### src/rtl/spi_mode_sequencer.sv
// rtl/spi_mode_sequencer.sv - sweeps spi_master through SPI modes 0..3 and records pass/timeout per mode
//
// Ports:
//   clk, rst_n          system clock, asynchronous active-low reset
//   start, abort        sweep control from board-level test logic
//   mode_mask[3:0]      bit m enables mode m (m[1]=CPOL, m[0]=CPHA), latched at start
//   dir_sel[1:0]        [1]=tx enable, [0]=rx enable, latched at start
//   spi_over            master finished its 64-byte run
//   receive_status      master's data-match result, one clock after spi_over
//   spi_rst_n           registered reset to the master
//   spi_tx_en/rx_en     master enables
//   mode_select_CPOL/CPHA  master mode pins
//   busy, done          sweep in progress / one-cycle end-of-sweep pulse
//   pass_mask, timeout_mask  per-mode results
module spi_mode_sequencer #(
  parameter int RST_CYCLES    = 4,
  parameter int SETTLE_CYCLES = 2,
  parameter int TIMEOUT       = 4095,
  parameter int TO_W          = 12
) (
  input  logic       clk,
  input  logic       rst_n,
  input  logic       start,
  input  logic       abort,
  input  logic [3:0] mode_mask,
  input  logic [1:0] dir_sel,
  input  logic       spi_over,
  input  logic       receive_status,
  output logic       spi_rst_n,
  output logic       spi_tx_en,
  output logic       spi_rx_en,
  output logic       mode_select_CPOL,
  output logic       mode_select_CPHA,
  output logic       busy,
  output logic       done,
  output logic [3:0] pass_mask,
  output logic [3:0] timeout_mask
);

  typedef enum logic [2:0] {
    S_IDLE, S_SELECT, S_RESET, S_SETTLE, S_RUN, S_CHECK, S_NEXT, S_DONE
  } state_t;

  localparam logic [TO_W-1:0] RST_LAST    = TO_W'(RST_CYCLES - 1);
  localparam logic [TO_W-1:0] SETTLE_LAST = TO_W'(SETTLE_CYCLES - 1);
  localparam logic [TO_W-1:0] TO_LAST     = TO_W'(TIMEOUT);
  localparam logic [TO_W-1:0] CHECK_LAST  = TO_W'(1);

  state_t          state, state_nxt;
  logic [1:0]      idx, idx_d;
  logic [3:0]      mask_q, mask_d;
  logic [1:0]      dir_q, dir_d;
  logic [TO_W-1:0] cnt;

  logic       spi_rst_n_d, tx_en_d, rx_en_d, cpol_d, cpha_d, busy_d, done_d;
  logic [3:0] pass_d, to_d;

  logic aborting;
  assign aborting = abort && (state != S_IDLE);

  // State register
  always_ff @(posedge clk or negedge rst_n) begin
    if (!rst_n) begin
      state <= S_IDLE;
    end else begin
      state <= state_nxt;
    end
  end

  // Next-state logic
  always_comb begin
    state_nxt = state;
    if (aborting) begin
      state_nxt = S_IDLE;
    end else begin
      case (state)
        S_IDLE: begin
          if (start) begin
            // Nothing to run: skip straight to the end-of-sweep pulse.
            if (mode_mask == 4'd0 || dir_sel == 2'd0) state_nxt = S_DONE;
            else                                      state_nxt = S_SELECT;
          end
        end
        S_SELECT: begin
          if (mask_q[idx])       state_nxt = S_RESET;
          else if (idx == 2'd3)  state_nxt = S_DONE;
        end
        S_RESET:  if (cnt == RST_LAST)    state_nxt = S_SETTLE;
        S_SETTLE: if (cnt == SETTLE_LAST) state_nxt = S_RUN;
        S_RUN: begin
          if (spi_over)            state_nxt = S_CHECK;
          else if (cnt == TO_LAST) state_nxt = S_NEXT;
        end
        S_CHECK:  if (cnt == CHECK_LAST)  state_nxt = S_NEXT;
        S_NEXT:   state_nxt = (idx == 2'd3) ? S_DONE : S_SELECT;
        S_DONE:   state_nxt = S_IDLE;
        default:  state_nxt = S_IDLE;
      endcase
    end
  end

  // Output / datapath next values. Outputs are registered from the current
  // state, so each pin follows its state by one clock; abort is the exception
  // and clears the master pins on the abort edge itself.
  always_comb begin
    spi_rst_n_d = 1'b0;
    tx_en_d     = 1'b0;
    rx_en_d     = 1'b0;
    cpol_d      = mode_select_CPOL;
    cpha_d      = mode_select_CPHA;
    busy_d      = (state != S_IDLE);
    done_d      = (state == S_DONE);
    pass_d      = pass_mask;
    to_d        = timeout_mask;
    idx_d       = idx;
    mask_d      = mask_q;
    dir_d       = dir_q;
    if (aborting) begin
      busy_d = 1'b0;
      done_d = 1'b0;
    end else begin
      case (state)
        S_IDLE: begin
          if (start) begin
            mask_d = mode_mask;
            dir_d  = dir_sel;
            pass_d = 4'd0;
            to_d   = 4'd0;
            idx_d  = 2'd0;
          end
        end
        S_SELECT: begin
          // Mode pins only move here, while the master is held in reset.
          if (mask_q[idx]) begin
            cpol_d = idx[1];
            cpha_d = idx[0];
          end else if (idx != 2'd3) begin
            idx_d = idx + 2'd1;
          end
        end
        S_SETTLE: spi_rst_n_d = 1'b1;
        S_RUN: begin
          spi_rst_n_d = 1'b1;
          tx_en_d     = dir_q[1];
          rx_en_d     = dir_q[0];
          if (!spi_over && cnt == TO_LAST) to_d[idx] = 1'b1;
        end
        S_CHECK: begin
          spi_rst_n_d = 1'b1;
          tx_en_d     = dir_q[1];
          rx_en_d     = dir_q[0];
          // receive_status lags spi_over by a clock, so sample on the second cycle.
          // A tx-only run has no receive data to judge, so completion is a pass.
          if (cnt == CHECK_LAST) pass_d[idx] = dir_q[0] ? receive_status : 1'b1;
        end
        S_NEXT: begin
          if (idx != 2'd3) idx_d = idx + 2'd1;
        end
        default: ;
      endcase
    end
  end

  // Output and datapath registers
  always_ff @(posedge clk or negedge rst_n) begin
    if (!rst_n) begin
      spi_rst_n        <= 1'b0;
      spi_tx_en        <= 1'b0;
      spi_rx_en        <= 1'b0;
      mode_select_CPOL <= 1'b0;
      mode_select_CPHA <= 1'b0;
      busy             <= 1'b0;
      done             <= 1'b0;
      pass_mask        <= 4'd0;
      timeout_mask     <= 4'd0;
      idx              <= 2'd0;
      mask_q           <= 4'd0;
      dir_q            <= 2'd0;
    end else begin
      spi_rst_n        <= spi_rst_n_d;
      spi_tx_en        <= tx_en_d;
      spi_rx_en        <= rx_en_d;
      mode_select_CPOL <= cpol_d;
      mode_select_CPHA <= cpha_d;
      busy             <= busy_d;
      done             <= done_d;
      pass_mask        <= pass_d;
      timeout_mask     <= to_d;
      idx              <= idx_d;
      mask_q           <= mask_d;
      dir_q            <= dir_d;
    end
  end

  // Per-state cycle counter: restarts at 0 on every state entry.
  always_ff @(posedge clk or negedge rst_n) begin
    if (!rst_n) begin
      cnt <= '0;
    end else if (state_nxt != state || state == S_IDLE) begin
      cnt <= '0;
    end else begin
      cnt <= cnt + TO_W'(1);
    end
  end

endmodule

### config.mk
export PLATFORM = ihp-sg13g2
export DESIGN_NAME = spi_mode_sequencer
export DESIGN_NICKNAME = d
export VERILOG_FILES = /design/src/rtl/spi_mode_sequencer.sv
export SDC_FILE = /design/constraint.sdc
export NUM_CORES = 1
export LEC_CHECK = 0
export ABC_CLOCK_PERIOD_IN_PS = 2100
export BUFFER_PORTS_ARGS = -buffer_cell sg13g2_buf_2
export CORE_MARGIN = 20
export CORE_UTILIZATION = 63
export CTS_CLUSTER_DIAMETER = 120
export DETAILED_ROUTE_END_ITERATION = 16
export PLACE_DENSITY = 0.87
export SETUP_SLACK_MARGIN = 0.3
export SLEW_MARGIN = 10
export SYNTH_ARGS = -nofsm -noshare
export SYNTH_HDL_FRONTEND = slang
export SYNTH_SLANG_ARGS = --single-unit
### constraint.sdc
create_clock -name clk -period 2.1 [get_ports clk]
set_clock_uncertainty 0.2 [all_clocks]
set_input_delay 0.21 -clock clk [delete_from_list [all_inputs] [get_ports clk]]
set_output_delay 0.21 -clock clk [all_outputs]
set_load 0.03 [all_outputs]
### ihp-sg13g2_excerpts/config.mk
# Some lines of ihp-sg13g2/config.mk
# A value set with ?= is a default, which the design's own settings replace.
export DONT_USE_CELLS += \
sg13g2_lgcp_1 \
sg13g2_sighold \
sg13g2_slgcp_1 \
sg13g2_dfrbp_2
export IO_PLACER_V ?= Metal2
export IO_PLACER_H ?= Metal3
export CORE_MARGIN ?= 17.5
export PLACE_DENSITY ?= 0.65
export MIN_ROUTING_LAYER    ?= Metal2
export MAX_ROUTING_LAYER    ?= Metal5
### ihp-sg13g2_excerpts/tech.lef
# Some lines of ihp-sg13g2/lef/sg13g2_tech.lef
LAYER Metal2
  TYPE ROUTING ;
  DIRECTION VERTICAL ;
  PITCH 0.48 ;
  WIDTH 0.20 ;
END Metal2
LAYER Metal3
  TYPE ROUTING ;
  DIRECTION HORIZONTAL ;
  PITCH 0.42 ;
  WIDTH 0.20 ;
END Metal3
LAYER Metal4
  TYPE ROUTING ;
  DIRECTION VERTICAL ;
  PITCH 0.48 ;
  WIDTH 0.20 ;
END Metal4
LAYER Metal5
  TYPE ROUTING ;
  DIRECTION HORIZONTAL ;
  PITCH 0.42 ;
  WIDTH 0.20 ;
END Metal5
# Some lines of ihp-sg13g2/lef/sg13g2_stdcell.lef
SITE CoreSite
  CLASS CORE ;
  SIZE 0.48 BY 3.78 ;
END CoreSite
### ihp-sg13g2_excerpts/setRC.tcl
# Some lines of ihp-sg13g2/setRC.tcl
# kohm/um and pF/um, for estimates until the routed wires are extracted.
set_layer_rc -layer Metal2 -resistance 2.53519E-03 -capacitance 1.69121E-04
set_layer_rc -layer Metal3 -resistance 1.54329E-03 -capacitance 1.82832E-04
set_layer_rc -layer Metal4 -resistance 6.31424E-04 -capacitance 1.66454E-04
set_layer_rc -layer Metal5 -resistance 6.84051E-04 -capacitance 8.57431E-05
set_wire_rc -signal -resistance 2.07259E-03 -capacitance 1.73072E-04
set_wire_rc -clock -resistance 2.48603E-03 -capacitance 1.44812E-04
### ihp-sg13g2_excerpts/cells.lib
/* An excerpt, not the whole library; the values are those that the flow read. It holds, for a
   selection of cell families, the type with the most total area after synthesis of the first run.
   It also covers part of the worst setup path after synthesis of the first run. Some of that path's
   arcs have their delay table, with only the index points near the path's slews and loads. Further
   tables are examples, with their first few index points only. Other cells, attributes and tables
   are omitted. */
/* ihp-sg13g2/lib/sg13g2_stdcell_typ_1p20V_25C.lib */
library (sg13g2_stdcell_typ_1p20V_25C) {
  delay_model : table_lookup;
  capacitive_load_unit (1,pf);
  leakage_power_unit : "1pW";
  time_unit : "1ns";
  voltage_unit : "1V";
  nom_temperature : 25;
  nom_voltage : 1.2;
  operating_conditions (sg13g2_stdcell_typ_1p20V_25C) {
    process : 1;
    temperature : 25;
    voltage : 1.2;
  }
  power_lut_template (POWER_7x7ds1) {
    variable_1 : input_transition_time;
    variable_2 : total_output_net_capacitance;
  }
  lu_table_template (TIMING_DELAY_7x7ds1) {
    variable_1 : input_net_transition;
    variable_2 : total_output_net_capacitance;
  }
  power_lut_template (passive_POWER_7x1ds1) {
    variable_1 : input_transition_time;
  }
  cell (sg13g2_a221oi_1) {
    area : 14.5152;
    cell_leakage_power : 157.856;
    pin (Y) {
      direction : "output";
      function : "!((A1*A2)+(B1*B2)+C1)";
    }
    pin (A1) {
      direction : "input";
      capacitance : 0.00296655;
      rise_capacitance : 0.00294125;
      fall_capacitance : 0.00299185;
    }
    pin (A2) {
      direction : "input";
      capacitance : 0.00300247;
      rise_capacitance : 0.00305076;
      fall_capacitance : 0.00295419;
    }
    pin (B1) {
      direction : "input";
      capacitance : 0.00292453;
      rise_capacitance : 0.00291621;
      fall_capacitance : 0.00293285;
    }
    pin (B2) {
      direction : "input";
      capacitance : 0.00302059;
      rise_capacitance : 0.00308525;
      fall_capacitance : 0.00295594;
    }
    pin (C1) {
      direction : "input";
      capacitance : 0.0028559;
      rise_capacitance : 0.00293337;
      fall_capacitance : 0.00277843;
    }
  }
  cell (sg13g2_and2_1) {
    area : 9.072;
    pin (X) {
      direction : "output";
      function : "(A*B)";
      timing () {
        related_pin : "B";
        timing_sense : positive_unate;
        timing_type : combinational;
        cell_rise (TIMING_DELAY_7x7ds1) {
          index_1 ("0.0186, 0.0966");
          index_2 ("0.001, 0.0234");
          values ( \
            "0.0708644, 0.139707", \
            "0.101782, 0.171414" \
          );
        }
      }
    }
    pin (A) {
      direction : "input";
      capacitance : 0.00254256;
      rise_capacitance : 0.00254437;
      fall_capacitance : 0.00254074;
    }
    pin (B) {
      direction : "input";
      capacitance : 0.00253612;
      rise_capacitance : 0.0025895;
      fall_capacitance : 0.00248274;
    }
  }
  cell (sg13g2_dfrbpq_1) {
    area : 48.9888;
    cell_leakage_power : 510.516;
    pin (Q) {
      direction : "output";
      function : "IQ";
      timing () {
        related_pin : "CLK";
        timing_sense : non_unate;
        timing_type : rising_edge;
        cell_rise (TIMING_DELAY_7x7ds1) {
          index_1 ("0.0186, 0.0966, 0.174");
          index_2 ("0.001, 0.0234, 0.039");
          values ( \
            "0.156312, 0.221556, 0.264872", \
            "0.193883, 0.259702, 0.303134", \
            "0.219552, 0.28525, 0.328671" \
          );
        }
      }
    }
    pin (CLK) {
      direction : "input";
      capacitance : 0.00276968;
      rise_capacitance : 0.00296935;
      fall_capacitance : 0.00253673;
      internal_power () {
        rise_power (passive_POWER_7x1ds1) {
          index_1 ("0.0186, 0.0966, 0.174");
          values ( \
            "0.0110468, 0.0106605, 0.0106869" \
          );
        }
      }
    }
    pin (D) {
      direction : "input";
      capacitance : 0.00141962;
      rise_capacitance : 0.00140953;
      fall_capacitance : 0.00142972;
    }
    pin (RESET_B) {
      direction : "input";
      capacitance : 0.00508666;
      rise_capacitance : 0.00509659;
      fall_capacitance : 0.00507838;
    }
    ff (IQ,IQN) {
      clear : "RESET_B'";
      clocked_on : "CLK";
      next_state : "D";
    }
  }
  cell (sg13g2_mux2_1) {
    area : 18.144;
    cell_leakage_power : 246.339;
    pin (X) {
      direction : "output";
      function : "(!S*A0)+(S*A1)";
    }
    pin (A0) {
      direction : "input";
      capacitance : 0.00278055;
      rise_capacitance : 0.00282301;
      fall_capacitance : 0.00273808;
    }
    pin (A1) {
      direction : "input";
      capacitance : 0.00288461;
      rise_capacitance : 0.0029269;
      fall_capacitance : 0.00284232;
    }
    pin (S) {
      direction : "input";
      capacitance : 0.00505031;
      rise_capacitance : 0.00509659;
      fall_capacitance : 0.00500403;
    }
  }
  cell (sg13g2_nand4_1) {
    area : 10.8864;
    pin (Y) {
      direction : "output";
      function : "!(A*B*C*D)";
      timing () {
        related_pin : "C";
        timing_sense : negative_unate;
        timing_type : combinational;
        cell_fall (TIMING_DELAY_7x7ds1) {
          index_1 ("0.0966, 0.174");
          index_2 ("0.001, 0.0234");
          values ( \
            "0.10484, 0.287102", \
            "0.122763, 0.31317" \
          );
        }
      }
    }
    pin (A) {
      direction : "input";
      capacitance : 0.00287103;
      rise_capacitance : 0.00290247;
      fall_capacitance : 0.00283958;
    }
    pin (B) {
      direction : "input";
      capacitance : 0.00301034;
      rise_capacitance : 0.00310698;
      fall_capacitance : 0.00291369;
    }
    pin (C) {
      direction : "input";
      capacitance : 0.00302907;
      rise_capacitance : 0.00313842;
      fall_capacitance : 0.00291972;
    }
    pin (D) {
      direction : "input";
      capacitance : 0.00299934;
      rise_capacitance : 0.00312127;
      fall_capacitance : 0.00287742;
    }
  }
  cell (sg13g2_o21ai_1) {
    area : 9.072;
    cell_leakage_power : 126.64;
    pin (Y) {
      direction : "output";
      function : "!((A1+A2)*B1)";
      internal_power () {
        related_pin : "B1";
        rise_power (POWER_7x7ds1) {
          index_1 ("0.0186, 0.0966");
          index_2 ("0.001, 0.0234, 0.039");
          values ( \
            "0.00172614, 0.00224959, 0.00224182", \
            "0.00156982, 0.00200902, 0.00204874" \
          );
        }
      }
    }
    pin (A1) {
      direction : "input";
      capacitance : 0.00337155;
      rise_capacitance : 0.00346418;
      fall_capacitance : 0.00327892;
    }
    pin (A2) {
      direction : "input";
      capacitance : 0.0033406;
      rise_capacitance : 0.00352754;
      fall_capacitance : 0.00315366;
    }
    pin (B1) {
      direction : "input";
      capacitance : 0.00320963;
      rise_capacitance : 0.00329962;
      fall_capacitance : 0.00311964;
    }
  }
  cell (sg13g2_or4_1) {
    area : 14.5152;
    pin (X) {
      direction : "output";
      function : "(A+B+C+D)";
      timing () {
        related_pin : "B";
        timing_sense : positive_unate;
        timing_type : combinational;
        cell_fall (TIMING_DELAY_7x7ds1) {
          index_1 ("0.0186, 0.0966");
          index_2 ("0.001, 0.0234, 0.039");
          values ( \
            "0.181325, 0.268258, 0.309495", \
            "0.207851, 0.294941, 0.336359" \
          );
        }
      }
    }
    pin (A) {
      direction : "input";
      capacitance : 0.00258785;
      rise_capacitance : 0.00260102;
      fall_capacitance : 0.00257468;
    }
    pin (B) {
      direction : "input";
      capacitance : 0.00249715;
      rise_capacitance : 0.00253225;
      fall_capacitance : 0.00246206;
    }
    pin (C) {
      direction : "input";
      capacitance : 0.00246439;
      rise_capacitance : 0.00251537;
      fall_capacitance : 0.00241342;
    }
    pin (D) {
      direction : "input";
      capacitance : 0.00238229;
      rise_capacitance : 0.00248657;
      fall_capacitance : 0.00227801;
    }
  }
}
== Word level (Yosys, flattened, before mapping) ==
Cells that the tools add are included.
Word-level totals
  register bits: 38
  latch bits: 0
  bits in writable memories: 0
  ROM bits: 0
  logic and storage cells: 93
  memories kept: 0
Operators by class
  add/subtract/negate cells: 2
  $mul: 0
  divide/modulo/power cells: 0
  $lt $le $gt $ge: 2
  eq/ne operators: 17
  shift-type cells: 0
  mux-type cells: 36
  bitwise gates (word level): 2
  reduce and logical (&&, ||, !) cells: 20
Operators by type and width (number)
  $mux 3: 11
  $pmux 3 s8: 1
  $pmux 4 s2: 2
  $add 12x1->12 const B: 1
  $eq 12x1->1 const B: 1
  $eq 12x12->1 const B: 1
  $eq 12x2->1 const B: 1
  $eq 3x3->1 const B: 4
  $mux 12: 1
  $mux 4: 3
  $reduce_and 4->1: 3
  $mux 1: 11
  $ne 2x2->1 const B: 5
  $eq 3x2->1 const B: 2
  $mux 2: 3
  $pmux 2 s3: 1
  $reduce_and 3->1: 2
  $reduce_bool 3->1: 2
  $bwmux 4: 1
  $logic_not 4->1: 1
  $or 4x4->4: 1
  $reduce_bool 2->1: 2
  $eq 3x1->1 const B: 1
  $logic_and 1x1->1: 3
  14 further kinds: 15

== Depth between registers and ports, before layout ==
Gate-level depths: netlist of the first run.
  word-level depth: 9
  depth in mapped cells: 7

== Least setup slack after synthesis of the first run ==
Ideal clock, no wire load.
  path kind: reg-to-reg
  from: register cnt[0]
  to: register timeout_mask[2]
  arrival: 1.042 ns
  required time: 1.784 ns
  path slack: 0.742 ns
  stages on the path, launching flop included: 6
  path buffers: 0
  clock period less this slack: 1.358 ns
  path through: dfrbpq_1 -> nand4_1 -> or2_1 -> or4_1 -> o21ai_1 -> and2_1
Between the ends
  word-level cells in the longest chain between the ends: 4
RTL lines
  start, declared: RTL line 53  | logic [TO_W-1:0] cnt;
  start signal, assigned: RTL line 202  | cnt <= cnt + TO_W'(1);
  $eq 12x12->1: RTL line 146  | if (!spi_over && cnt == TO_LAST) to_d[idx] = 1'b1;
  $logic_and 1x1->1: RTL line 146
  $ne 2x2->1 (no source line)
  $reduce_and 4->1 (no source line)
  end signal, assigned: RTL line 188  | timeout_mask <= to_d;
  end, declared: RTL line 37  | output logic [3:0] timeout_mask
Every way passes these cells.
A chain may end at the register's enable or synchronous reset.

== Final worst setup path of the first run ==
  from: register state[0]
  to: register cnt[4]
Between the ends
  word-level cells in the longest chain between the ends: 7
  elaborated cells between the ends (all ways): 23
  classes of those cells: 8 x eq/ne; 11 x mux; 4 x reduce/logical
RTL lines
  start, declared: RTL line 49  | state_t state, state_nxt;
  start signal, assigned: RTL line 66  | state <= state_nxt;
  $mux 3, on equally long branches: RTL line 92, 86
  $mux 3, on equally long branches: RTL line 91, 85
  $pmux 3 s8: RTL line 76  | case (state)
  $mux 3: RTL line 73  | if (aborting) begin
  $ne 3x3->1: RTL line 199  | end else if (state_nxt != state || state == S_IDLE) begin
  $logic_or 1x1->1 (*): RTL line 199
  $mux 12 (*): RTL line 199
Every way passes the cells marked *; elsewhere a longest branch is shown, timed or not.

== The excerpt's cells in the synthesized netlist of the first run ==
Instances and area
  dfrbpq_1: number 38, area 1861.6 um^2
  o21ai_1: number 24, area 217.7 um^2
  mux2_1: number 10, area 181.4 um^2
  a221oi_1: number 12, area 174.2 um^2
  and2_1: number 7, area 63.5 um^2
  nand4_1: number 5, area 54.4 um^2
  or4_1: number 1, area 14.5 um^2
  other types (25): number 130, area 1324.4 um^2
  all cells: number 227, area 3891.7 um^2

== Cell delays on the worst setup path before layout of the first run ==
Ideal clock, no wire load.
Start of the path
  path kind: reg-to-reg
  launch clock arrival: 0.0000 ns
Arcs
  dfrbpq_1: arc CLK->Q, edge in and out rise->rise, slew at the input 0.0000 ns, load 0.0219 pF, arc delay 0.2081 ns
  nand4_1: arc C->Y, edge in and out rise->fall, slew at the input 0.0973 ns, load 0.0166 pF, arc delay 0.2323 ns
  or2_1: arc A->X, edge in and out fall->fall, slew at the input 0.2171 ns, load 0.0106 pF, arc delay 0.1800 ns
  or4_1: arc B->X, edge in and out fall->fall, slew at the input 0.0533 ns, load 0.0127 pF, arc delay 0.2387 ns
  o21ai_1: arc A2->Y, edge in and out fall->rise, slew at the input 0.0732 ns, load 0.0026 pF, arc delay 0.0906 ns
  and2_1: arc B->X, edge in and out rise->rise, slew at the input 0.0704 ns, load 0.0014 pF, arc delay 0.0926 ns
End of the path
  arrival: 1.0423 ns
  required time: 1.7838 ns
  path slack: 0.7415 ns

==> impl_metrics.env, run 1 <==
export IMPL_run_status="complete, no violations"
export IMPL_muxShareOfSynthArea=0.05641
export IMPL_power_density_cell_area_nw_per_um2=545.4
export IMPL_antenna_found_initial=0
export IMPL_yosysMostFrequentCell="sg13g2_dfrbpq_1"
export IMPL_die_y_um=118.6
export IMPL_synthesis_area_um2=3892
export IMPL_timing_final_crit_period_ns=1.738
export IMPL_clock_fmax_mhz=575.2
export IMPL_gp_congestion=0.4877
export IMPL_path_class="flop to flop"
export IMPL_critical_path_startpoint_type="flop"
export IMPL_num_vias=1891
export IMPL_detail_route_wirelength_metal2_mm=3.821
export IMPL_post_route_cells_drive_above_1_share=0.1511
export IMPL_synth_top_cells_by_count="sg13g2_dfrbpq_1 (38), sg13g2_o21ai_1 (24), sg13g2_nand2_1 (17), sg13g2_nand2b_1 (17), sg13g2_nor2_1 (15)"
export IMPL_tritoncts="built"
export IMPL_synth_area_leaders="sg13g2_dfrbpq_1 (48%), sg13g2_o21ai_1 (5.6%), sg13g2_mux2_1 (4.7%)"
export IMPL_report_final_setup_viol=0
export IMPL_r2r_start="state[0]$_DFF_PN0_"
export IMPL_post_synth_and_or_nand_nor_area_fraction=0.2415
export IMPL_fin_nets=290
export IMPL_yosys_warnings=1
export IMPL_unrepaired_setup_endpoints_after_global_routing="false"
export IMPL_clk_root_buffer_cell="sg13g2_buf_4"
export IMPL_maximum_number_of_pins_on_one_net_before_global_route_repair=9
export IMPL_totalPowerFinal_mw=2.373
export IMPL_synth_nets=239
export IMPL_synth_avg_cell_area_um2=17.14
export IMPL_max_cap_violations=0
export IMPL_post_route_cell_area_um2=4351
export IMPL_diodes=0
export IMPL_dieWidth_um=118.6
export IMPL_floorplan_initialDensity=0.6580
export IMPL_slew_violations=0
export IMPL_n_tap_cell=0
export IMPL_wl_per_cell_um=26.18
export IMPL_p_leak_nw=124.0
export IMPL_synth_comb_area_leader="simple AND/OR/NAND/NOR gates"
export IMPL_crit_start="state[0]$_DFF_PN0_"
export IMPL_coreArea_um2=5915
export IMPL_finalCritPeriodShare=0.8278
export IMPL_ff_latch_area_um2=1862
export IMPL_clock_insertion_delay_at_the_later_pin_of_the_skew_report_ns=0.22
export IMPL_drt_wl_total_mm=7.278
export IMPL_timing_critical_path_required_ns=1.96
export IMPL_kind_of_end_point_of_the_critical_path="flop"
export IMPL_placed_cell_area_um2=4086
export IMPL_worst_hold_path_type="primary input to asynchronous set/reset pin"
export IMPL_via_per_inst=6.802
export IMPL_tightest_slew_ns=0.2431
export IMPL_ioPinCount=27
export IMPL_synthCells=227
export IMPL_metal4_length_um=478
export IMPL_std_cell_rows=20
export IMPL_synth_top_flop_cell="sg13g2_dfrbpq_1"
export IMPL_area_delta_synth_final_pct=11.79
export IMPL_multi_input_area_um2=1811
export IMPL_cts_num_sinks=38
export IMPL_synth_compound_gate_area_share=0.1300
export IMPL_hold_viol=0
export IMPL_detail_route_first_pass_iterations=4
export IMPL_synth_largest_area_cell="sg13g2_dfrbpq_1"
export IMPL_final_setup_tns_ns=0
export IMPL_drc_errors=0
export IMPL_grt_pass1_vias=1811
export IMPL_ir_drop_mv=8.938
export IMPL_yosysSeqAreaShare=0.4783
export IMPL_cp_data_arrival_time_ns=1.60
export IMPL_route_antenna_remaining_nets=0
export IMPL_hpwlAfterDp_mm=5.311
export IMPL_clock_path_buffers=2
export IMPL_grt_first_pass_wirelength_mm=11.46
export IMPL_synth_top_cell_area_share=0.4783
export IMPL_max_fanout_violation_count=0
export IMPL_synthXorXnorAreaFrac=0.03730
export IMPL_regToRegSetupSlack_ns=0.36
export IMPL_number_of_distinct_library_cell_variants_in_the_gate_level_netlist_after_synthesis=32
export IMPL_cts_made_buffers=9
export IMPL_wl_metal3_mm=2.978
export IMPL_filler_cell_count=263
export IMPL_grt_usage=0.07315
export IMPL_drt_iter0_markers=165
export IMPL_grt_remaining_overflow=0
export IMPL_synth_seq_cells=38
export IMPL_clock_edge_transition_at_the_registers_on_the_reported_setup_and_hold_paths_ns=0.04
export IMPL_portBuffers=26
export IMPL_htreeDepth=3
export IMPL_highest_signal_layer="Metal4"
export IMPL_floorplan_die_area_um2=14060
export IMPL_crit_path_max_fanout=8
export IMPL_slew_headroom=0.9031
[layer usage]
layer | global-route usage | vias to the layer above
Metal1 | - | 939
Metal2 | 0.2010 | 857
Metal3 | 0.1045 | 95
Metal4 | 0 | 0
Metal5 | 0 | -
[cell type report]
type,instances,area share
Sequential cell,38,0.4279
Multi-Input combinational cell,169,0.4162
Timing Repair Buffer,52,0.1134
Clock buffer,9,0.03003
Inverter,8,0.01001
Clock inverter,2,0.002502
[worst max-delay path: stages (launching register included)]
cell and delay (ns):
sg13g2_dfrbpq_1 0.27, sg13g2_buf_2 0.17, sg13g2_nor2_2 0.07, sg13g2_nand2_1 0.13, sg13g2_o21ai_1 0.11, sg13g2_nand3b_1 0.22
sg13g2_buf_1 0.21, sg13g2_a221oi_1 0.20
[sequential cells by signal (all words and copies together), names as in the netlist, 2 cells and up]
| signal | flops |
|---|---|
| cnt | 12 |
| mask_q | 4 |
| pass_mask | 4 |
| timeout_mask | 4 |
| state | 3 |
| dir_q | 2 |
| idx | 2 |
[where the power goes]
part	internal [mW]	switching (mW)
Combinational	0.340	0.447
Sequential	1.19	0.0862
Clock	0.160	0.154
[kinds of logic (layout without fill, tap and decap cells)]
group	Yosys count	in the layout
simple gates	101	101
compound gates	47	47
flops	38	38
buf+inv	20	71
mux	11	11
xor+xnor	10	10
[cells in the final DEF (no fill, tap or decap)]
master                count
sg13g2_a21o_1             2
sg13g2_nand2b_1          17
sg13g2_or2_1              6
sg13g2_nor2_2             2
sg13g2_nor4_2             2
sg13g2_and3_1             1
sg13g2_nand3_1            6
sg13g2_nor2_1            15
sg13g2_a22oi_1            4
sg13g2_nand3b_1           3
sg13g2_nor4_1             3
sg13g2_a21oi_1            5
sg13g2_nor3_1             8
sg13g2_inv_1             10
sg13g2_dfrbpq_1          38
sg13g2_xnor2_1            8
sg13g2_mux4_1             1
sg13g2_dlygate4sd3_1      7
sg13g2_and2_1             7
sg13g2_nor2b_1            4
sg13g2_or3_1              2
sg13g2_nand4_1            5
sg13g2_buf_2             29
sg13g2_xor2_1             2
sg13g2_o21ai_1           24
sg13g2_buf_1             16
sg13g2_a221oi_1          12
sg13g2_and4_1             2
sg13g2_nand2_1           17
sg13g2_mux2_1            10
sg13g2_buf_4              9
sg13g2_or4_1              1
[worst paths after layout]
check	end	cells past startpoint
setup / recovery	cnt[4]$_DFF_PN0_	7
hold / removal	spi_tx_en$_DFF_PN0_	1
setup reg to reg	cnt[4]$_DFF_PN0_	7
hold reg to reg	spi_tx_en$_DFF_PN0_	1
max in group asynchronous	spi_rx_en$_DFF_PN0_	3
min in group clk	spi_tx_en$_DFF_PN0_	1
[what timing repair did]
| item | 4_1_cts | 5_1_grt |
|---|---|---|
| gates resized for setup | 0 | 1 |
| hold buffers | 5 | 2 |
| setup endpoints to repair | 0 | 4 |
| endpoints found under the hold margin | 5 | 2 |
| setup buffers | 0 | 1 |
[stage by stage]
stage / cells / hold slack (ns) / worst slack [ns] / util
after CTS: 275 / 0.003936 / 0.3935 / 0.7285
after global placement: 259 / 0.06583 / 0.4874 / 0.6908
after detailed placement: 259 / 0.06238 / 0.4430 / 0.6908
final: 278 / 0.01861 / 0.3616 / 0.7356
after floorplan: 227 / 0.05452 / 0.7415 / -
after global routing: 278 / 0.005994 / 0.2896 / 0.7356
Power figures use the tool's default switching activity.
==> inputs of run 2 (changes only) <==
--- a/config.mk
+++ b/config.mk
@@ -5,13 +5,14 @@
 export SDC_FILE = /design/constraint.sdc
 export NUM_CORES = 1
 export LEC_CHECK = 0
-export ABC_CLOCK_PERIOD_IN_PS = 2100
+export ABC_CLOCK_PERIOD_IN_PS = 1500
 export BUFFER_PORTS_ARGS = -buffer_cell sg13g2_buf_2
+export CORE_ASPECT_RATIO = 1.75
 export CORE_MARGIN = 20
-export CORE_UTILIZATION = 63
+export CORE_UTILIZATION = 52
 export CTS_CLUSTER_DIAMETER = 120
 export DETAILED_ROUTE_END_ITERATION = 16
-export PLACE_DENSITY = 0.87
+export PLACE_DENSITY = 0.77
 export SETUP_SLACK_MARGIN = 0.3
 export SLEW_MARGIN = 10
 export SYNTH_ARGS = -nofsm -noshare
==> constraint.sdc (replaced) <==
create_clock -name clk -period 1.5 [get_ports clk]
set_clock_uncertainty 0.2 [all_clocks]
set_input_delay 0.15 -clock clk [delete_from_list [all_inputs] [get_ports clk]]
set_output_delay 0.15 -clock clk [all_outputs]
set_load 0.03 [all_outputs]
==> run 2 against run 1 <==
The flow now finishes with violations (negative setup slack). Worst hold slack better by 0.017 ns. Combinational power rose by 88%. Power rose by 58%. Largest power group unchanged. Non-clock buffer count grew 61.
==> impl_metrics.env, run 2 (synthesis gave the netlist of run 1 again) <==
export IMPL_run_status="finished, violations left"
export IMPL_failed_checks="negative setup slack"
export IMPL_totalPowerFinal_mw=3.760
export IMPL_placed_cell_area_um2=4262
export IMPL_tightest_slew_ns=0.2273
export IMPL_slew_violations=0
export IMPL_worst_hold_path_type="primary input to flop"
export IMPL_slew_headroom=0.9093
export IMPL_clock_edge_transition_at_the_registers_on_the_reported_setup_and_hold_paths_ns=0.05
export IMPL_detail_route_first_pass_iterations=4
export IMPL_grt_usage=0.07361
export IMPL_cts_num_sinks=38
export IMPL_finalCritPeriodShare=1.006
export IMPL_cp_data_arrival_time_ns=1.40
export IMPL_coreArea_um2=7103
export IMPL_regMostFlops="cnt"
export IMPL_num_vias=2226
export IMPL_antenna_found_initial=0
export IMPL_drt_iter0_markers=240
export IMPL_post_route_cell_area_um2=4988
export IMPL_finalCoreUtilization=0.7022
export IMPL_maximum_number_of_pins_on_one_net_before_global_route_repair=9
export IMPL_post_place_ws_ns=0.007404
export IMPL_fin_nets=351
export IMPL_htreeDepth=3
export IMPL_area_delta_synth_final_pct=28.16
export IMPL_largest_register_ffs=12
export IMPL_layout_commonest_cell="sg13g2_buf_1"
export IMPL_ioPinCount=27
export IMPL_post_route_cells_drive_above_1_share=0.2413
export IMPL_ir_drop_mv=5.080
export IMPL_drc_errors=0
export IMPL_wl_per_cell_um=25.50
export IMPL_report_final_setup_viol=2
export IMPL_n_tap_cell=0
export IMPL_drt_wl_total_mm=8.772
export IMPL_crit_path_max_fanout=6
export IMPL_mostFrequentLayoutCells="sg13g2_buf_1 (64), sg13g2_buf_2 (42), sg13g2_o21ai_1 (24), sg13g2_dfrbpq_1 (24), sg13g2_nand2b_1 (17)"
export IMPL_p_leak_nw=164.8
export IMPL_grt_remaining_overflow=0
export IMPL_clock_fmax_mhz=662.7
export IMPL_clk_root_buffer_cell="sg13g2_buf_4"
export IMPL_via_per_inst=6.471
export IMPL_grt_first_pass_wirelength_mm=12.52
export IMPL_setup_ws_ns=-0.009014
export IMPL_floorplan_initialDensity=0.5479
export IMPL_die_y_um=154.4
export IMPL_max_cap_violations=0
export IMPL_critical_path_startpoint_type="flop"
export IMPL_clock_path_buffers=2
export IMPL_power_density_cell_area_nw_per_um2=753.8
export IMPL_filler_cell_count=332
export IMPL_grt_pass1_vias=1921
export IMPL_portBuffers=26
export IMPL_path_class="flop to flop"
export IMPL_cts_made_buffers=9
export IMPL_clock_insertion_delay_at_the_later_pin_of_the_skew_report_ns=0.23
export IMPL_floorplan_die_area_um2=16280
export IMPL_tritoncts="built"
export IMPL_hpwlAfterDp_mm=6.209
export IMPL_ff_latch_area_um2=1887
export IMPL_kind_of_end_point_of_the_critical_path="flop"
export IMPL_max_fanout_violation_count=0
export IMPL_multi_input_area_um2=1856
export IMPL_timing_critical_path_required_ns=1.39
export IMPL_final_setup_tns_ns=-0.01271
export IMPL_diodes=0
export IMPL_unrepaired_setup_endpoints_after_global_routing="true"
export IMPL_gp_congestion=0.4706
export IMPL_route_antenna_remaining_nets=0
export IMPL_timing_final_crit_period_ns=1.509
export IMPL_dieWidth_um=105.4
export IMPL_hold_viol=0
export IMPL_std_cell_rows=29
[run 2: what timing repair did]
action                                  4_1_cts  5_1_grt
endpoints found under the setup margin       32       33
gates cloned                                  0        0
resized for setup                            11       17
endpoints found under the hold margin         9        0
hold buffers                                  7        0
pin swaps                                    23       26
setup buffers                                23       20
[run 2: metal layers]
metal	wire (µm)	up-vias	GRT usage	part of all wire
Metal5	3	-	0	0.00034
Metal4	1213	2	0.008072	0.14
Metal3	2692	149	0.08027	0.31
Metal2	4862	1001	0.2257	0.55
Metal1	-	1074	-	-
[run 2: critical path: stages, from the launching register on]
cell	delay [ns]
sg13g2_dfrbpq_2	0.21
sg13g2_nor4_2	0.19
sg13g2_nand3_1	0.14
sg13g2_buf_2	0.12
sg13g2_buf_2	0.08
sg13g2_or3_1	0.13
sg13g2_nand3b_1	0.08
sg13g2_buf_2	0.13
sg13g2_a221oi_1	0.09
[run 2: stage by stage]
step / hold WS [ns] / std cells
3_3_place_gp: 0.06607 / 278
5_1_grt: 0.03133 / 344
6_report: 0.03537 / 344
2_1_floorplan: 0.04701 / 227
3_5_place_dp: 0.07700 / 278
4_1_cts: 0.01230 / 324
[run 2: final cells by class]
type / instances / share of cell area
Inverter: 8 / 0.008730
Timing Repair Buffer: 113 / 0.2052
Clock buffer: 14 / 0.03347
Clock inverter: 2 / 0.002183
Sequential cell: 38 / 0.3783
Multi-Input combinational cell: 169 / 0.3721
[run 2: worst paths after layout]
check | slack [ns] | cells past startpoint | from | to
worst max-delay path | -0.009 | 8 | cnt[4]$_DFF_PN0_ | cnt[3]$_DFF_PN0_
min in group asynchronous | 0.35 | 2 | rst_n | cnt[5]$_DFF_PN0_
worst max register to register | -0.009 | 8 | cnt[4]$_DFF_PN0_ | cnt[3]$_DFF_PN0_
max in group asynchronous | 0.41 | 4 | rst_n | timeout_mask[1]$_DFFE_PN0P_
worst min-delay path | 0.04 | 3 | abort | spi_tx_en$_DFF_PN0_
worst min register to register | 0.08 | 2 | timeout_mask[0]$_DFFE_PN0P_ | timeout_mask[0]$_DFFE_PN0P_
[run 2: report_power, final]
part / internal [mW] / total, mW / switching [mW]
combinational: 0.715 / 1.48 / 0.770
sequential: 1.67 / 1.78 / 0.110
clock: 0.261 / 0.494 / 0.233
==> inputs of run 3 (changes only) <==
--- a/config.mk
+++ b/config.mk
@@ -13,6 +13,7 @@
 export CTS_CLUSTER_DIAMETER = 120
 export DETAILED_ROUTE_END_ITERATION = 16
 export PLACE_DENSITY = 0.77
+export RECOVER_POWER = 25
 export SETUP_SLACK_MARGIN = 0.3
 export SLEW_MARGIN = 10
 export SYNTH_ARGS = -nofsm -noshare
==> run 3 against run 2 <==
The run now ends clean. Non-clock buffer count unchanged. Clock-buffer cell count unchanged. Sequential share of layout area increased by 0.18 points. Worst hold slack got worse by 0.00072 ns. Cell count unchanged. Combinational power about the same. Core utilization decreased by 0.33 points. Power decreased by 0.39%. Via count decreased by 0.27%. Critical path type unchanged. Largest cell class unchanged. Highest routed layer is now Metal4.
==> impl_metrics.env, run 3 (synthesis gave the netlist of run 1 again) <==
export IMPL_run_status="complete, no violations"
export IMPL_grt_remaining_overflow=0
export IMPL_timing_final_crit_period_ns=1.499
export IMPL_coreArea_um2=7103
export IMPL_filler_cell_count=339
export IMPL_gp_congestion=0.4706
export IMPL_max_fanout_violation_count=0
export IMPL_cp_data_arrival_time_ns=1.39
export IMPL_finalCritPeriodShare=0.9993
export IMPL_tritoncts="built"
export IMPL_slew_violations=0
export IMPL_crit_top_cell="sg13g2_buf_2"
export IMPL_std_cell_rows=29
export IMPL_max_cap_violations=0
export IMPL_cts_num_sinks=38
export IMPL_post_place_ws_ns=0.007404
export IMPL_cts_made_buffers=9
export IMPL_tightest_slew_ns=0.2429
export IMPL_worst_path_buf_inv=3
export IMPL_wl_metal3_mm=2.667
export IMPL_n_tap_cell=0
export IMPL_fin_nets=351
export IMPL_htreeDepth=3
export IMPL_num_vias=2220
export IMPL_ir_drop_mv=5.085
export IMPL_regMostFlops="cnt"
export IMPL_grt_first_pass_wirelength_mm=12.52
export IMPL_antenna_found_initial=0
export IMPL_clock_edge_transition_at_the_registers_on_the_reported_setup_and_hold_paths_ns=0.04
export IMPL_clock_fmax_mhz=667.1
export IMPL_min_path_cells=3
export IMPL_layout_commonest_cell="sg13g2_buf_1"
export IMPL_clock_path_buffers=2
export IMPL_clock_insertion_delay_at_the_later_pin_of_the_skew_report_ns=0.23
export IMPL_power_density_cell_area_nw_per_um2=754.5
export IMPL_hpwlAfterDp_mm=6.209
export IMPL_drt_wl_total_mm=8.735
export IMPL_drc_errors=0
export IMPL_totalPowerFinal_mw=3.745
export IMPL_detail_route_wirelength_metal2_mm=4.883
export IMPL_timing_critical_path_required_ns=1.39
export IMPL_path_class="flop to flop"
export IMPL_cp_num_cells=8
export IMPL_floorplan_initialDensity=0.5479
export IMPL_grt_usage=0.07361
export IMPL_finalCoreUtilization=0.6989
export IMPL_worst_r2r_path_depth=8
export IMPL_unrepaired_setup_endpoints_after_global_routing="true"
export IMPL_metal4_length_mm=1.184
export IMPL_maximum_number_of_pins_on_one_net_before_global_route_repair=9
export IMPL_via_per_inst=6.453
export IMPL_hold_viol=0
export IMPL_p_leak_nw=164.5
export IMPL_portBuffers=26
export IMPL_dieWidth_um=105.4
export IMPL_mostFrequentLayoutCells="sg13g2_buf_1 (77), sg13g2_buf_2 (29), sg13g2_o21ai_1 (24), sg13g2_dfrbpq_1 (24), sg13g2_nand2b_1 (17)"
export IMPL_setup_ws_ns=0.001016
export IMPL_diodes=0
export IMPL_cp_top_family="simple AND/OR/NAND/NOR gates"
export IMPL_area_delta_synth_final_pct=27.55
export IMPL_die_y_um=154.4
export IMPL_largest_register_ffs=12
export IMPL_crit_slowest_cell="sg13g2_dfrbpq_2"
export IMPL_clk_root_buffer_cell="sg13g2_buf_4"
export IMPL_cp_cell_sequence="nor4_2 -> nand3_1 -> buf_2 -> buf_2 -> or3_1 -> nand3b_1 -> buf_2 -> a221oi_1"
export IMPL_crit_path_max_fanout=6
export IMPL_critical_path_max_stage_delay_ns=0.21
export IMPL_detail_route_first_pass_iterations=4
export IMPL_hold_slack_final_ns=0.03465
export IMPL_kind_of_end_point_of_the_critical_path="flop"
export IMPL_drt_iter0_markers=286
export IMPL_slew_headroom=0.9031
export IMPL_post_route_cells_drive_above_1_share=0.2035
export IMPL_worst_hold_path_type="primary input to flop"
export IMPL_ioPinCount=27
export IMPL_critical_path_startpoint_type="flop"
export IMPL_route_antenna_remaining_nets=0
export IMPL_grt_pass1_vias=1921
export IMPL_wl_per_cell_um=25.39
export IMPL_report_final_setup_viol=0
export IMPL_floorplan_die_area_um2=16280
[run 3: cell types whose count changed in the layout (fill, tap and decap cells not counted)]
cell and delta:
sg13g2_buf_2 -13, sg13g2_buf_1 +13
[run 3: worst paths after layout]
check,from,to,slack [ns]
max in group asynchronous,rst_n,timeout_mask[1]$_DFFE_PN0P_,0.27
worst min-delay path,abort,spi_tx_en$_DFF_PN0_,0.03
worst min register to register,timeout_mask[0]$_DFFE_PN0P_,timeout_mask[0]$_DFFE_PN0P_,0.08
min in group asynchronous,rst_n,cnt[5]$_DFF_PN0_,0.45
worst max-delay path,cnt[4]$_DFF_PN0_,cnt[3]$_DFF_PN0_,0.001
worst max register to register,cnt[4]$_DFF_PN0_,cnt[3]$_DFF_PN0_,0.001
[run 3: per-layer routing]
metal	up-vias	share of wire	global-route usage
Metal1	1074	-	-
Metal2	999	0.56	0.2257
Metal3	147	0.31	0.08027
Metal4	0	0.14	0.008072
Metal5	-	0	0
[run 3: layout make-up]
type	count	area (µm²)	area share
clock buffer	14	166.9	0.03363
sequential	38	1887	0.3801
multi-input combinational	169	1856	0.3739
timing repair buffer	113	999.7	0.2014
clock inverter	2	10.89	0.002193
inverter	8	43.55	0.008772
[run 3: metrics by stage]
| step | std cells | TNS, ns | cell area, µm² |
|---|---|---|---|
| after floorplan | 227 | 0 | 3910 |
| after global placement | 278 | 0 | 4262 |
| after detailed placement | 278 | 0 | 4262 |
| after CTS | 324 | 0 | 4776 |
| after global routing | 344 | -0.7667 | 4964 |
| final | 344 | 0 | 4964 |
[run 3: worst reg2reg max path: cells and delay by family (launching register included)]
kind,cells,stage delay [ns]
buffers and inverters,3,0.33
AND/OR/NAND/NOR,4,0.54
AO/OA/AOI/OAI,1,0.09
flip-flops,1,0.21
[run 3: where the power goes]
group | total [mW] | internal, mW | switching, mW
clock network | 0.492 | 0.261 | 0.231
registers | 1.78 | 1.67 | 0.108
logic | 1.47 | 0.706 | 0.769
total | 3.75 | 2.64 | 1.11
[run 3: repair_timing]
action	in CTS	in global routing
endpoints found under the hold margin	9	0
pin swaps	23	26
gates resized for setup	11	17
hold buffers	7	0
setup buffers	23	20
endpoints found under the setup margin	32	33
